$ cat src/rtl/half_fp_pkg.sv
`default_nettype none
// ============================================================================
// Module      : half_fp_pkg
// Description : Shared constants, flag bit positions and FSM state encoding
//               for the binary16 post-add/sub normalize-and-round stage.
// Revision    : 1.0 - initial release
// ============================================================================
package half_fp_pkg;

    // Format constants
    localparam int HALF_BIAS    = 15;
    localparam int HALF_EXP_MAX = 31;

    // Magnitude encodings (sign bit is prepended by the user)
    localparam logic [14:0] MAG_INF  = 15'h7C00;
    localparam logic [14:0] MAG_ZERO = 15'h0000;

    // Exception flag bit positions within FLAGS
    localparam int FLAG_NV = 4;
    localparam int FLAG_DZ = 3;
    localparam int FLAG_UF = 2;
    localparam int FLAG_OF = 1;
    localparam int FLAG_NX = 0;

    // Normalizer control states
    typedef enum logic [1:0] {
        ST_IDLE  = 2'd0,
        ST_NORM  = 2'd1,
        ST_ROUND = 2'd2,
        ST_DONE  = 2'd3
    } state_t;

endpackage
`default_nettype wire

$ cat src/rtl/half_rne_round.sv
`default_nettype none
// ============================================================================
// Module      : half_rne_round
// Description : Combinational round-to-nearest-even and binary16 packing of a
//               normalized (or subnormal) working mantissa.
// Revision    : 1.0 - initial release
// ============================================================================
module half_rne_round
    import half_fp_pkg::*;
#(
    parameter int EXP_LIMIT = HALF_EXP_MAX
) (
    input  logic        i_sign,
    input  logic [13:0] i_w,
    input  logic [5:0]  i_e,
    output logic [15:0] o_q,
    output logic        o_nx,
    output logic        o_of,
    output logic        o_carry
);

    logic        w_guard;
    logic        w_sticky;
    logic        w_round_up;
    logic [11:0] w_sum;
    logic [10:0] w_m;
    logic [5:0]  w_e_adj;
    logic [4:0]  w_exp_enc;

    // Round the 11-bit significand and encode; a significand that is still
    // below the hidden bit after rounding is emitted with exponent field 0.
    always_comb begin
        w_guard    = i_w[2];
        w_sticky   = i_w[1] | i_w[0];
        w_round_up = w_guard & (i_w[3] | w_sticky);
        w_sum      = {1'b0, i_w[13:3]} + {11'd0, w_round_up};
        o_carry    = w_sum[11];
        w_m        = o_carry ? w_sum[11:1] : w_sum[10:0];
        w_e_adj    = i_e + {5'd0, o_carry};
        w_exp_enc  = w_m[10] ? w_e_adj[4:0] : 5'd0;
        o_of       = (w_e_adj >= 6'(EXP_LIMIT));
        o_nx       = w_guard | w_sticky | o_of;
        o_q        = o_of ? {i_sign, MAG_INF} : {i_sign, w_exp_enc, w_m[9:0]};
    end

endmodule
`default_nettype wire

$ cat src/rtl/half_norm_round.sv
`default_nettype none
// ============================================================================
// Module      : half_norm_round
// Description : Iterative (one bit per cycle) normalizer followed by a single
//               RNE rounding cycle; emits a binary16 word plus exception flags
//               behind valid/ready handshakes. One operation in flight.
// Revision    : 1.0 - initial release
// ============================================================================
module half_norm_round
    import half_fp_pkg::*;
#(
    parameter int EXP_W  = 5,
    parameter int FRAC_W = 10,
    parameter int BIAS   = 15
) (
    input  logic                  CLK,
    input  logic                  RST,
    input  logic                  IN_VALID,
    output logic                  IN_READY,
    input  logic                  IN_SIGN,
    input  logic [EXP_W-1:0]      IN_EXP_HALF,
    input  logic [FRAC_W+1:0]     IN_MANT,
    input  logic [2:0]            IN_GRS,
    output logic                  OUT_VALID,
    input  logic                  OUT_READY,
    output logic [EXP_W+FRAC_W:0] Q,
    output logic [4:0]            FLAGS
);

    localparam int               c_w_width = FRAC_W + 5;
    localparam logic [EXP_W:0]   c_e_one   = {{EXP_W{1'b0}}, 1'b1};

    state_t                      r_state;
    logic [c_w_width-1:0]        r_w;
    logic [EXP_W:0]              r_e;
    logic                        r_s;
    logic [EXP_W+FRAC_W:0]       r_q;
    logic [4:0]                  r_flags;
    logic                        r_out_valid;

    logic [EXP_W+FRAC_W:0]       w_rnd_q;
    logic                        w_rnd_nx;
    logic                        w_rnd_of;
    logic                        w_rnd_carry;
    logic [4:0]                  w_flags;
    logic                        w_w_zero;

    assign w_w_zero  = (r_w == '0);
    assign IN_READY  = (r_state == ST_IDLE) & ~RST;
    assign OUT_VALID = r_out_valid;
    assign Q         = r_q;
    assign FLAGS     = r_flags;

    // Overflow threshold is the all-ones biased exponent
    half_rne_round #(
        .EXP_LIMIT (2 * BIAS + 1)
    ) u_round (
        .i_sign  (r_s),
        .i_w     (r_w[13:0]),
        .i_e     (r_e),
        .o_q     (w_rnd_q),
        .o_nx    (w_rnd_nx),
        .o_of    (w_rnd_of),
        .o_carry (w_rnd_carry)
    );

    // Flag vector for a nonzero result; tiny means hidden bit still clear
    always_comb begin
        w_flags          = '0;
        w_flags[FLAG_NX] = w_rnd_nx;
        w_flags[FLAG_OF] = w_rnd_of;
        w_flags[FLAG_UF] = w_rnd_nx & ~r_w[13];
    end

    // Control FSM, shifter and registered result
    always_ff @(posedge CLK) begin
        if (RST) begin
            r_state     <= ST_IDLE;
            r_w         <= '0;
            r_e         <= '0;
            r_s         <= 1'b0;
            r_q         <= '0;
            r_flags     <= '0;
            r_out_valid <= 1'b0;
        end else begin
            case (r_state)
                ST_IDLE: begin
                    if (IN_VALID) begin
                        r_w     <= {IN_MANT, IN_GRS};
                        r_e     <= (IN_EXP_HALF == '0) ? c_e_one : {1'b0, IN_EXP_HALF};
                        r_s     <= IN_SIGN;
                        r_state <= ST_NORM;
                    end
                end
                ST_NORM: begin
                    if (w_w_zero) begin
                        r_e     <= '0;
                        r_state <= ST_ROUND;
                    end else if (r_w[14]) begin
                        // Carry out of the adder: fold the dropped bit into sticky
                        r_w <= {1'b0, r_w[14:2], r_w[1] | r_w[0]};
                        r_e <= r_e + c_e_one;
                    end else if (!r_w[13] && (r_e > c_e_one)) begin
                        r_w <= r_w << 1;
                        r_e <= r_e - c_e_one;
                    end else begin
                        r_state <= ST_ROUND;
                    end
                end
                ST_ROUND: begin
                    if (w_w_zero) begin
                        r_q     <= {r_s, MAG_ZERO};
                        r_flags <= '0;
                    end else begin
                        r_q     <= w_rnd_q;
                        r_flags <= w_flags;
                    end
                    r_e         <= r_e + {{EXP_W{1'b0}}, w_rnd_carry};
                    r_out_valid <= 1'b1;
                    r_state     <= ST_DONE;
                end
                ST_DONE: begin
                    if (OUT_READY) begin
                        r_out_valid <= 1'b0;
                        r_state     <= ST_IDLE;
                    end
                end
                default: begin
                    r_out_valid <= 1'b0;
                    r_state     <= ST_IDLE;
                end
            endcase
        end
    end

endmodule
`default_nettype wire

$ cat config.mk
export PLATFORM = ihp-sg13g2
export DESIGN_NAME = half_norm_round
export DESIGN_NICKNAME = d
export VERILOG_FILES = /design/src/rtl/half_fp_pkg.sv /design/src/rtl/half_rne_round.sv /design/src/rtl/half_norm_round.sv
export SDC_FILE = /design/constraint.sdc
export NUM_CORES = 1
export LEC_CHECK = 0
export BUFFER_PORTS_ARGS = -buffer_cell sg13g2_buf_2
export CAP_MARGIN = 20
export CORE_MARGIN = 20
export CORE_UTILIZATION = 35
export DETAILED_ROUTE_END_ITERATION = 8
export PLACE_DENSITY = 0.5
export SYNTH_ARGS = -nofsm -noshare
export SYNTH_HDL_FRONTEND = slang
export SYNTH_SLANG_ARGS = --single-unit
$ cat constraint.sdc
create_clock -name CLK -period 2.2 [get_ports CLK]
set_clock_uncertainty 0.15 [all_clocks]
set_input_delay 0.11 -clock CLK [delete_from_list [all_inputs] [get_ports CLK]]
set_output_delay 0.11 -clock CLK [all_outputs]
set_load 0.02 [all_outputs]
# Yosys cells after proc, flatten, opt, wreduce, memory -nomap -nowiden
# Index checks and enable logic that the tools add are counted.
# op_classes
n_addsub	4
bitwise_logic	9
n_eq_ne	10
n_reduce_logical	14
muxes	24
magnitude_cmp	2
# ops
cell	n
$mux 15	6
$pmux 15 s2	1
$mux 6	4
$pmux 6 s3	1
$logic_not 15->1	1
$add 11x1->12	1
$mux 11	1
$mux 2	5
$mux 5	2
$ne 3x3->1 const B	3
$pmux 2 s4	1
$reduce_and 4->1	2
$add 6x1->6	1
$add 6x1->6 const B	1
$ge 6x5->1 const B	1
$gt 6x1->1 const B	1
$ne 2x2->1 const B	3
$reduce_and 3->1	2
$sub 6x1->6 const B	1
$logic_not 5->1	1
$eq 2x2->1 const B	2
$ne 4x4->1 const B	1
$or 1x1->1	4
$reduce_and 2->1	2
other kinds (11)	15
# word_totals
output_inout_bits	23
regBits	46
elab_cells	71
input_bits	25

# Logic depth before layout (Yosys ltp)
# Gate-level depths: netlist of the first run.
# depth
ltp_word	9
mapped_depth	8
depth_no_buf	6

# By module
# Synthesis of the first run repeated with hierarchy kept, for this count alone.
# hier_totals
hier_cells	436
hier_area_um2	5888.8
# by_module_without_submodules
module	cells_per_inst	area_per_inst_um2	seq_area_each_um2	instances
half_norm_round	349	4892.8	2155.5	1
half_rne_round	87	996.0	0.0	1

# Least setup slack after synthesis of the first run
# No wires, ideal clock.
# synth_timing
path_type	register -> register
start	register r_w[3]
end	register r_q[13], in the netlist Q[13]
path_buffers	1
stages_incl_launch_ff	8
setup_slack_ns	0.599
arrival_time_ns	1.328
required_time_ns	1.927
period_less_slack_ns	1.601
setup_ns	0.123
path_cell_list	dfrbpq_1 > nand4_1 > nor4_2 > mux2_2 > and3_1 > buf_4 > nor4_1 > nor2_1
# synth_via
elab_chain_len	7
elab_cells_between_ends	10
classes_between	add/sub: 2; order compare: 1; mux: 4; bitwise: 2; reduce/logical: 1
# synth_lines
element	line	source
from (decl)	half_norm_round.sv:34	logic [c_w_width-1:0] r_w;
from (signal assigned)	half_norm_round.sv:89	r_w <= {IN_MANT, IN_GRS};
from (signal assigned)	half_norm_round.sv:101	r_w <= {1'b0, r_w[14:2], r_w[1] | r_w[0]};
from (signal assigned)	half_norm_round.sv:104	r_w <= r_w << 1;
$or 1x1->1	half_rne_round.sv:35	w_round_up = w_guard & (i_w[3] | w_sticky);
$and 1x1->1	half_rne_round.sv:35	
$add 11x1->12	half_rne_round.sv:36	w_sum = {1'b0, i_w[13:3]} + {11'd0, w_round_up};
$add 6x1->6 or $mux 11 (tied branches)	half_rne_round.sv:39, half_rne_round.sv:38	
$ge 6x5->1 or $mux 5 (tied branches)	half_rne_round.sv:41, half_rne_round.sv:40	
$mux 15	half_rne_round.sv:43	o_q = o_of ? {i_sign, MAG_INF} : {i_sign, w_exp_enc, w_m[9:0]};
$mux 15 *	half_norm_round.sv:111	if (w_w_zero) begin
to (signal assigned)	half_norm_round.sv:112	r_q <= {r_s, MAG_ZERO};
to (signal assigned)	half_norm_round.sv:115	r_q <= w_rnd_q;
to (decl)	half_norm_round.sv:37	logic [EXP_W+FRAC_W:0] r_q;
# Mark *: on every way between the ends. The rest lies on a longest branch, timed or not.
# A chain may end at the register's enable or synchronous reset.

# Worst setup path in the final report of the first run
# layout_timing
start	register r_w[6]
end	register r_q[4], in the netlist Q[4]
# layout_via
elab_chain_len	5
elab_cells_between_ends	7
classes_between	add/sub: 2; order compare: 1; mux: 3; reduce/logical: 1
# layout_lines
element	line	source
$add 11x1->12	half_rne_round.sv:36	
$add 6x1->6	half_rne_round.sv:39	w_e_adj = i_e + {5'd0, o_carry};
$ge 6x5->1	half_rne_round.sv:41	o_of = (w_e_adj >= 6'(EXP_LIMIT));
$mux 15	half_rne_round.sv:43	
$mux 15 *	half_norm_round.sv:111	
# Marks and branches as above.

==> flow_summary.toml, run 1 <==
[final_layout]
drive_above_1_share_pct = 12.02
final_util_pct = 43.55
area_growth_syn_to_layout_pct = 19.45
antenna_cells = 0
finalNonFillerCells = 524
nNetsFinal = 547

[logic_synthesis]
synth-compound-area-share_pct = 18.52
synth_comb_area_leader = "simple AND/OR/NAND/NOR gates"
ys.flop_type = "dfrbpq_1"
postSynthCellCount = 398
synth_area_sq_um = 5503
ys_top_cells_by_area = "dfrbpq_1 39%, a21oi_1 7.9%, nand2_1 7.4%"
synthMuxAreaShare_pct = 1.352
synthXorXnorAreaFrac_pct = 4.221
synth_top_area_share_pct = 39.17
ys_warn_count = 1
synth.avg_cell_area_sq_um = 13.83
yosys.area.top_type = "dfrbpq_1"
synth-seq-cells = 44
synthSimpleGateAreaFrac_pct = 29.41
yosysUniqueCellTypes = 35
yosysSeqAreaShare_pct = 39.17

[drt]
drt-wirelength-per-cell_um = 23.35
first_iter_violations = 170
dr.pass1.iters = 4
routed_wl_mm = 12.24
drcViolationCount = 0
vias = 2989
vias_per_cell = 5.704
ant_nets = 0

[floorplanning]
coreArea_sq_um = 15100
num_io_pins = 48
start_util_pct = 36.45
taps = 0
dieHeight_um = 165.4
fp.dieW_um = 165.4
row_count = 32
die-area_sq_um = 27350

[clocking]
insertion_delay_ps = 240
postCtsSetupBuffers = 0
cts-hold-fix-buffers = 13
cts_root_buf = "buf_4"
path_clk_slew_ps = 50
cts_tree = "done"
post_cts_resized = 0
clock-sinks = 44
cts_buffer_depth = 2
htreeDepth = 3
cts_made_buffers = 9

[placed_design]
dp.cells = 498
numPortBuffers = 45
gp_congestion = 0.4909
place_hpwl_mm = 9.565

[critical_path]
path_delay_family = "simple AND/OR/NAND/NOR gates"
worst-r2r-setup-slack_ps = 370
path_buf_inv = 2
cp_slowest_cell = "nor4_2"
critPathArrivalTime_ps = 1790
cp_max_fo = 7
cp-start-kind = "flip-flop"
crit_top_cell = "buf_1"
critPathCaptureType = "flip-flop"
max_stage_delay_ps = 310
crit_type = "reg -> reg"
cp_data_required_time_ps = 2150
crit_chain = "buf_1 -> nand4_1 -> nor4_2 -> mux2_2 -> nand2_1 -> nand2_2 -> buf_1 -> o21ai_1"

[sta]
max_slew_margin_pct = 86.67
fin_crit_ps = 1834
drv_slew = 0
tightest_slew_ps = 334.2
drv_fanout = 0
tns_ps = 0
final-hold-violation-count = 0
rsz0062_at_grt = "no"
fin_crit_sh_pct = 83.38
finalSetupViolations = 0
fmax_mhz = 545.2

[global_routing]
first_global_vias = 3249
grt_first_pass_wirelength_mm = 19.81
grt.total_usage_pct = 6.426
grt_antenna_before_repair = 0
overflow = 0
grt_max_degree = 9

[power]
power_density_nw_per_um2 = 527.9
leakage_uw = 0.5439
peakVddDrop_mv = 8.227
power.total_uw = 3470

[status]
outcome = "complete, no violations"

[flow_run]
max_cap_violations = 0

[min_path]
hold_path.class = "in -> reg"
==> flip-flops by register name, summed over array words and instances (netlist names) <==
register and cells:
FLAGS 3, OUT_VALID 1, Q 16, r_e 6, r_s 1, r_state 2, r_w 15
==> power by group <==
part | total, uW | switching (uW) | internal (uW)
Combinational | 1570 | 951 | 619
Clock | 354 | 197 | 156
Sequential | 1550 | 167 | 1380
Total | 3470 | 1320 | 2150
==> cell usage in the layout (no fill, tap or decap) <==
master and count:
nand2_1 56, a21oi_1 48, buf_2 46, dfrbpq_1 44, tiehi 44, buf_1 39, nor2_1 35, o21ai_1 35
nor2b_1 17, a22oi_1 17, inv_1 15, nand3_1 14, dlygate4sd3_1 13, and2_1 11, nor4_1 10, buf_4 10
nor3_1 9, nand4_1 8, xnor2_1 8, xor2_1 8, and3_1 7, or2_1 6, and4_1 3, nand2b_1 3
mux2_1 3, a21o_1 3, a221oi_1 2, nand2_2 2, tielo 2, nor4_2 1, mux2_2 1, nor3_2 1
a21oi_2 1, nor2b_2 1, or3_1 1
==> cells in the mapped netlist (2+ instances only) <==
master	instances
nand4_1	8
and4_1	3
nor2_1	35
buf_4	6
buf_8	4
a21oi_1	48
a22oi_1	17
nor2b_1	17
inv_1	11
xnor2_1	8
a221oi_1	2
xor2_1	8
nand2_2	2
or2_1	6
nor4_1	10
and2_1	11
nand2_1	56
nor3_1	9
mux2_1	3
dfrbpq_1	44
nand2b_1	3
o21ai_1	35
a21o_1	3
buf_1	19
and3_1	7
nand3_1	14
==> layer usage <==
| metal | track usage (%) | wire [um] | up-vias |
|---|---|---|---|
| Metal5 | 0 | 0 | - |
| Metal4 | 0.06731 | 122 | 0 |
| Metal3 | 11.00 | 5948 | 33 |
| Metal2 | 15.06 | 6164 | 1342 |
| Metal1 | - | - | 1614 |
==> area by class of cell <==
| type | instances | area (sq um) |
|---|---|---|
| Clock buffer | 9 | 130.6 |
| Clock inverter | 4 | 21.77 |
| Fill cell | 1019 | 8522 |
| Inverter | 11 | 59.88 |
| Multi-Input combinational cell | 311 | 2945 |
| Sequential cell | 44 | 2156 |
| Tie cell | 46 | 333.8 |
| Timing Repair Buffer | 99 | 927.2 |
==> worst register-to-register path, stage by stage, from the launching register on <==
cell,delay (ps)
dfrbpq_1,220
buf_1,140
nand4_1,240
nor4_2,310
mux2_2,250
nand2_1,50
nand2_2,70
buf_1,170
o21ai_1,110
==> path summary, 6_finish.rpt <==
| check | from | endpoint | depth (start not counted) |
|---|---|---|---|
| setup / recovery | r_w[6]$_SDFFE_PP0P_ | Q[4]$_SDFFE_PP0P_ | 8 |
| hold / removal | IN_MANT[9] | r_w[12]$_SDFFE_PP0P_ | 5 |
| setup reg to reg | r_w[6]$_SDFFE_PP0P_ | Q[4]$_SDFFE_PP0P_ | 8 |
| hold reg to reg | Q[8]$_SDFFE_PP0P_ | Q[8]$_SDFFE_PP0P_ | 2 |
==> kinds of logic (layout without fill, tap and decap cells) <==
logic type	count (synthesis)	in the layout
other	2	46
XOR/XNOR	16	16
multiplexers	4	4
buffers and inverters	41	123
AO/OA/AOI/OAI	106	106
AND/OR/NAND/NOR	185	185
flip-flops	44	44
==> through the flow <==
step	hold WS [ps]	setup slack [ps]	instance area, sq um
3_3_place_gp	122.3	468.3	6209
6_report	15.11	365.7	6574
5_1_grt	2.290	180.4	6574
4_1_cts	4.919	366.0	6574
3_5_place_dp	126.3	375.9	6209
2_1_floorplan	69.31	599.2	5822
Power figures use the tool's default switching activity.
==> run 2: changes to the inputs <==
--- a/config.mk
+++ b/config.mk
@@ -5,12 +5,13 @@
 export SDC_FILE = /design/constraint.sdc
 export NUM_CORES = 1
 export LEC_CHECK = 0
+export ABC_AREA = 1
 export BUFFER_PORTS_ARGS = -buffer_cell sg13g2_buf_2
 export CAP_MARGIN = 20
 export CORE_MARGIN = 20
 export CORE_UTILIZATION = 35
 export DETAILED_ROUTE_END_ITERATION = 8
-export PLACE_DENSITY = 0.5
+export PLACE_DENSITY = 0.53
 export SYNTH_ARGS = -nofsm -noshare
 export SYNTH_HDL_FRONTEND = slang
 export SYNTH_SLANG_ARGS = --single-unit
==> constraint.sdc (replaced) <==
create_clock -name CLK -period 1.6 [get_ports CLK]
set_clock_uncertainty 0.15 [all_clocks]
set_input_delay 0.08 -clock CLK [delete_from_list [all_inputs] [get_ports CLK]]
set_output_delay 0.08 -clock CLK [all_outputs]
set_load 0.02 [all_outputs]
==> run 2 against run 1 <==
The run now ends with setup timing unresolved. Die area shrank 9.9%. Global-route usage grew 0.16 points. Worst setup slack lost 580 ps. Critical path depth grew 10. Critical path type unchanged.
==> flow_summary.toml, run 2 <==
[logic_synthesis]
yosysSeqAreaShare_pct = 44.99
yosysMostFrequentCell = "o21ai_1"
ys_warn_count = 1
synth_area_sq_um = 4792
yosys.area.top_type = "dfrbpq_1"
postSynthCellCount = 342
synth.avg_cell_area_sq_um = 14.01
synthTopCellsByCount = "48 x o21ai_1, 44 x dfrbpq_1, 41 x a21oi_1"
ys.flop_type = "dfrbpq_1"
synth-seq-cells = 44
synth_top_area_share_pct = 44.99
ys_top_cells_by_area = "dfrbpq_1 45%, o21ai_1 9.1%, a21oi_1 7.8%"
yosysUniqueCellTypes = 27

[critical_path]
cp_max_fo = 6
r2r_end = "Q[5]$_SDFFE_PP0P_"
critPathCaptureType = "flip-flop"
critPathArrivalTime_ps = 1780
timing.rr.start = "r_w[3]$_SDFFE_PP0P_"
worst-r2r-setup-slack_ps = -210
reg2regPathDepth = 18
cp_data_required_time_ps = 1560
cp-start-kind = "flip-flop"
crit_type = "reg -> reg"

[sta]
rsz0062_at_grt = "yes"
max_slew_margin_pct = 87.65
finalSetupViolations = 24
fmax_mhz = 551.8
fin_crit_sh_pct = 113.3
drv_fanout = 0
holdWs_ps = 17.17
final-hold-violation-count = 0
fin_crit_ps = 1812
tightest_slew_ps = 309.6
drv_slew = 0
layout_setup_ws_ps = -212.3

[global_routing]
grt_max_degree = 9
first_global_vias = 3015
overflow = 0
grt.total_usage_pct = 6.590
grt_antenna_before_repair = 0
grt_first_pass_wirelength_mm = 18.27

[drt]
vias_per_cell = 5.364
vias = 2950
first_iter_violations = 158
ant_nets = 0
routed_wl_mm = 11.49
dr.pass1.iters = 4
drt-wirelength-per-cell_um = 20.89
drcViolationCount = 0

[final_layout]
drive_above_1_share_pct = 21.45
mostFrequentLayoutCell = "buf_1"
fillers = 818
nNetsFinal = 573
largest_reg_flops = 16
area_growth_syn_to_layout_pct = 42.79
final_util_pct = 51.73
antenna_cells = 0
final_cell_mix = "88 x buf_1, 54 x buf_2, 48 x o21ai_1, 44 x tiehi, 42 x inv_1"
stdcell_area_sq_um = 6842
finalNonFillerCells = 550

[floorplanning]
coreArea_sq_um = 13230
num_io_pins = 48
taps = 0
fp.dieW_um = 157.0
row_count = 30
start_util_pct = 36.23
dieHeight_um = 157.0
die-area_sq_um = 24650

[clocking]
cts_buffer_depth = 2
clock-sinks = 44
path_clk_slew_ps = 50
cts_root_buf = "buf_4"
cts_tree = "done"
insertion_delay_ps = 240
cts_made_buffers = 9
htreeDepth = 3

[power]
peakVddDrop_mv = 5.217
power_density_nw_per_um2 = 508.4
leakage_uw = 0.4272

[placed_design]
numPortBuffers = 45
gp_congestion = 0.4975
dpl_cell_area_sq_um = 6107
dp.cells = 504
place_hpwl_mm = 9.043

[min_path]
hold_end = "r_w[2]$_SDFFE_PP0P_"
hold_path_depth = 5
hp-start = "IN_GRS[2]"
hold_path.class = "in -> reg"

[status]
outcome = "finished with violations"
violations = "setup timing"

[flow_run]
max_cap_violations = 0
-- run 2: cell count changes after synthesis, sizes merged, moves of 6 or more --
cell | previous run | this run
or2 | 6 | 0
nor2 | 35 | 29
a21oi | 49 | 42
nand3 | 14 | 23
buf | 30 | 16
and3 | 7 | 0
nand2 | 58 | 34
nor2b | 18 | 1
a221oi | 2 | 11
nor4 | 11 | 3
xor2 | 8 | 0
and2 | 11 | 1
inv | 11 | 44
o21ai | 35 | 48
-- run 2: worst max-delay path by stage --
stage | from | to | cells after the start
3_3_place_gp | r_w[5]$_SDFFE_PP0P_ | Q[11]$_SDFFE_PP0P_ | 16
3_5_place_dp | r_w[5]$_SDFFE_PP0P_ | Q[11]$_SDFFE_PP0P_ | 16
5_1_grt | r_w[3]$_SDFFE_PP0P_ | Q[0]$_SDFFE_PP0P_ | 17
4_1_cts | r_w[3]$_SDFFE_PP0P_ | Q[0]$_SDFFE_PP0P_ | 17
6_report | r_w[3]$_SDFFE_PP0P_ | Q[5]$_SDFFE_PP0P_ | 18
2_1_floorplan | r_w[3]$_SDFFE_PP0P_ | FLAGS[2]$_SDFFE_PP0P_ | 16
-- run 2: routing by layer --
layer / GRT usage (%) / up-vias / wire length (um)
Metal5: 0 / - / 0
Metal4: 0 / 0 / 409
Metal3: 10.92 / 78 / 5383
Metal2: 16.02 / 1276 / 5695
Metal1: - / 1596 / -
-- run 2: layout make-up --
cell class | count | area (sq um) | area share (%)
inverters | 44 | 264.9 | 3.872
clock buffers | 9 | 130.6 | 1.909
multi-input cells | 236 | 2330 | 34.05
repair buffers | 167 | 1598 | 23.36
tie cells | 46 | 333.8 | 4.879
flip-flops and latches | 44 | 2163 | 31.61
clock inverters | 4 | 21.77 | 0.3182
-- run 2: timing repair --
action	in CTS	in global routing
resized for setup	20	18
setup endpoints to repair	36	40
gates cloned	0	0
setup buffers	12	8
hold endpoints to repair	15	0
pin swaps	6	7
hold buffers	14	0
-- run 2: kinds of logic after synthesis --
family                    share of synthesized area [%]
and+or+nand+nor                                   20.34
AOI/OAI and AO/OA                                 24.60
DFF                                               44.99
xor gates and xnor gates                          2.121
other                                            0.3030
buffers and inverters                             7.650
-- run 2: worst max-delay path: stages, from the launching register on --
cell	delay, ps
dfrbpq_2	200
nand2_2	60
nor3_2	80
nand3_1	130
nor3_2	90
nand3_1	100
buf_1	90
nor3_2	100
buf_1	90
nand3_1	100
nand2_2	60
nor2_2	30
nand2_2	30
nand2_2	80
inv_4	50
buf_8	80
buf_1	70
nand2_2	40
a21oi_1	60
-- run 2: power by group --
part | switching (uW) | internal, uW
clock network | 263 | 215
logic | 653 | 525
registers | 88.2 | 1730
-- run 2: per-stage QoR --
stage          TNS, ps  setup WS (ps)  total power [uW]
2_1_floorplan    -1623         -139.4              2414
3_3_place_gp     -4870         -248.3              2838
3_5_place_dp     -4821         -263.5              2840
4_1_cts          -4828         -229.1              3440
5_1_grt          -7125         -344.8              3687
6_report         -3540         -212.3              3478
==> run 3: changes to the inputs <==
--- a/config.mk
+++ b/config.mk
@@ -10,6 +10,7 @@
 export CAP_MARGIN = 20
 export CORE_MARGIN = 20
 export CORE_UTILIZATION = 35
+export CTS_BUF_LIST = sg13g2_buf_16
 export DETAILED_ROUTE_END_ITERATION = 8
 export PLACE_DENSITY = 0.53
 export SYNTH_ARGS = -nofsm -noshare
==> run 3 against run 2 <==
Utilization increased by 1.0 points. Sequential power is essentially flat. Combinational power about the same. Sequential cell count stayed put. Final area increased by 2.0%. Die area is the same. Global-route usage barely moved. Largest cell class unchanged. Fmax grew 0.13%. Final cell count is 1.8% lower. Critical path type unchanged. Via count shrank 2.7%. The flow still finishes with violations (setup timing). Power up 20%. Wire length shrank 0.49%.
==> flow_summary.toml, run 3 (synthesized netlist as in run 2, its figures left out) <==
[critical_path]
critPathCaptureType = "flip-flop"
critPathLaunch = "r_w[3]$_SDFFE_PP0P_"
crit_top_cell = "nand2_2"
path_buf_inv = 5
crit_type = "reg -> reg"
cp-start-kind = "flip-flop"
path_delay_family = "simple AND/OR/NAND/NOR gates"
critPathArrivalTime_ps = 1700
worst-r2r-setup-slack_ps = -210
max_stage_delay_ps = 190
crit_chain = "nand2_2 -> nor3_2 -> nand3_1 -> nor3_2 -> nand3_1 -> buf_1 -> nor3_2 -> buf_1 -> nand3_1 -> nand2_2 -> nor2b_2 -> nand2_2 -> nand2_2 -> inv_4 -> buf_8 -> buf_1 -> nand2_2 -> a21oi_1"
cp_slowest_cell = "dfrbpq_2"
timing.rr.start = "r_w[3]$_SDFFE_PP0P_"
cp_max_fo = 6
reg2regPathDepth = 18
r2r_end = "Q[5]$_SDFFE_PP0P_"
cp_data_required_time_ps = 1490

[final_layout]
area_growth_syn_to_layout_pct = 45.59
final_cell_mix = "88 x buf_1, 52 x buf_2, 48 x o21ai_1, 44 x tiehi, 41 x inv_1"
final_util_pct = 52.74
multi_input_area_sq_um = 2330
mostFrequentLayoutCell = "buf_1"
fillers = 812
nNetsFinal = 563
seq_area_sq_um = 2163
antenna_cells = 0
drive_above_1_share_pct = 21.85
largest_reg_flops = 16

[floorplanning]
coreArea_sq_um = 13230
dieHeight_um = 157.0
die-area_sq_um = 24650
fp.dieW_um = 157.0
start_util_pct = 36.23
row_count = 30
num_io_pins = 48
taps = 0

[placed_design]
post-place-ws_ps = -263.5
place_hpwl_mm = 9.043
numPortBuffers = 45
gp_congestion = 0.4975

[power]
leakage_uw = 0.4245
power_density_nw_per_um2 = 600.2
p_seq_share_pct = 43.8
power.switching_uw = 1102
p_comb_share_pct = 27.9
peakVddDrop_mv = 5.189
intPower_uw = 3085
clockPowerShare_pct = 28.3
swShare_pct = 26.31

[drt]
drcViolationCount = 0
dr.pass1.iters = 4
vias = 2870
ant_nets = 0
first_iter_violations = 132
vias_per_cell = 5.315
routed_wl_mm = 11.43
drt-wirelength-per-cell_um = 21.17

[global_routing]
grt_antenna_before_repair = 0
overflow = 0
grt_max_degree = 9
grt_first_pass_wirelength_mm = 18.24
grt.total_usage_pct = 6.569
first_global_vias = 2995

[min_path]
hold_path.class = "in -> reg"
hp-start = "OUT_READY"
hold_path_depth = 4
hold_end = "r_state[1]$_SDFFE_PP0P_"

[sta]
finalSetupViolations = 23
fin_crit_ps = 1810
layout_setup_ws_ps = -209.9
tns_ps = -3396
max_slew_margin_pct = 87.22
drv_slew = 0
fin_crit_sh_pct = 113.1
fmax_mhz = 552.5
final-hold-violation-count = 0
drv_fanout = 0
rsz0062_at_grt = "yes"
tightest_slew_ps = 320.4

[clocking]
htreeDepth = 3
cts_made_buffers = 9
cts_buffer_depth = 2
path_clk_slew_ps = 20
cts_tree = "done"
clock-sinks = 44
cts_root_buf = "buf_16"
insertion_delay_ps = 160

[flow_run]
max_cap_violations = 0

[status]
outcome = "finished with violations"
violations = "setup timing"
[run 3: per-layer routing]
layer	global-route usage (%)	wire (um)	up-vias
Metal2	15.92	5913	1254
Metal3	10.92	5349	42
Metal4	0	170	0
Metal1	-	-	1574
Metal5	0	0	-
[run 3: through the flow]
step	power (uW)	cell area, sq um	cells	hold WS (ps)
floorplan	2414	5118	386	44.47
detailed placement	2840	6107	504	120.6
CTS	4135	6817	532	2.231
global route	4394	6976	540	33.61
finish	4187	6976	540	22.00
global placement	2838	6107	504	121.0
[run 3: power by group through the flow]
| stage | logic, uW | registers [uW] | clock network [uW] |
|---|---|---|---|
| 2_1_floorplan | 559 | 1850 | 0 |
| 6_report | 1170 | 1830 | 1180 |
| 3_5_place_dp | 1000 | 1840 | 0 |
| 4_1_cts | 1100 | 1830 | 1200 |
| 5_1_grt | 1300 | 1850 | 1250 |
| 3_3_place_gp | 1000 | 1840 | 0 |
[run 3: timing repair]
action                                  4_1_cts  5_1_grt
pin swaps                                     6       12
resized for setup                            19       19
endpoints found under the setup margin       35       40
hold buffers                                  5        0
setup buffers                                10        8
hold endpoints to repair                     10        0
[run 3: area by class of cell]
class / instances / area share, %
Multi-Input combinational cell: 236 / 33.39
Sequential cell: 44 / 31.00
Timing Repair Buffer: 157 / 20.88
Clock buffer: 9 / 5.852
Tie cell: 46 / 4.785
Inverter: 44 / 3.771
Clock inverter: 4 / 0.3121
[run 3: worst max path at each step]
stage	to	slack, ps	depth (start not counted)
after detailed placement	Q[11]$_SDFFE_PP0P_	-260	16
final	Q[5]$_SDFFE_PP0P_	-210	18
after global placement	Q[11]$_SDFFE_PP0P_	-250	16
after global routing	Q[0]$_SDFFE_PP0P_	-330	17
after CTS	Q[0]$_SDFFE_PP0P_	-210	17
after floorplan	FLAGS[2]$_SDFFE_PP0P_	-140	16
[run 3: worst reg2reg max path: cells and delay by family (launching register included)]
family	cells	stage delay, ps
simple gates	12	920
buf+inv	5	390
flops	1	190
compound gates	1	60
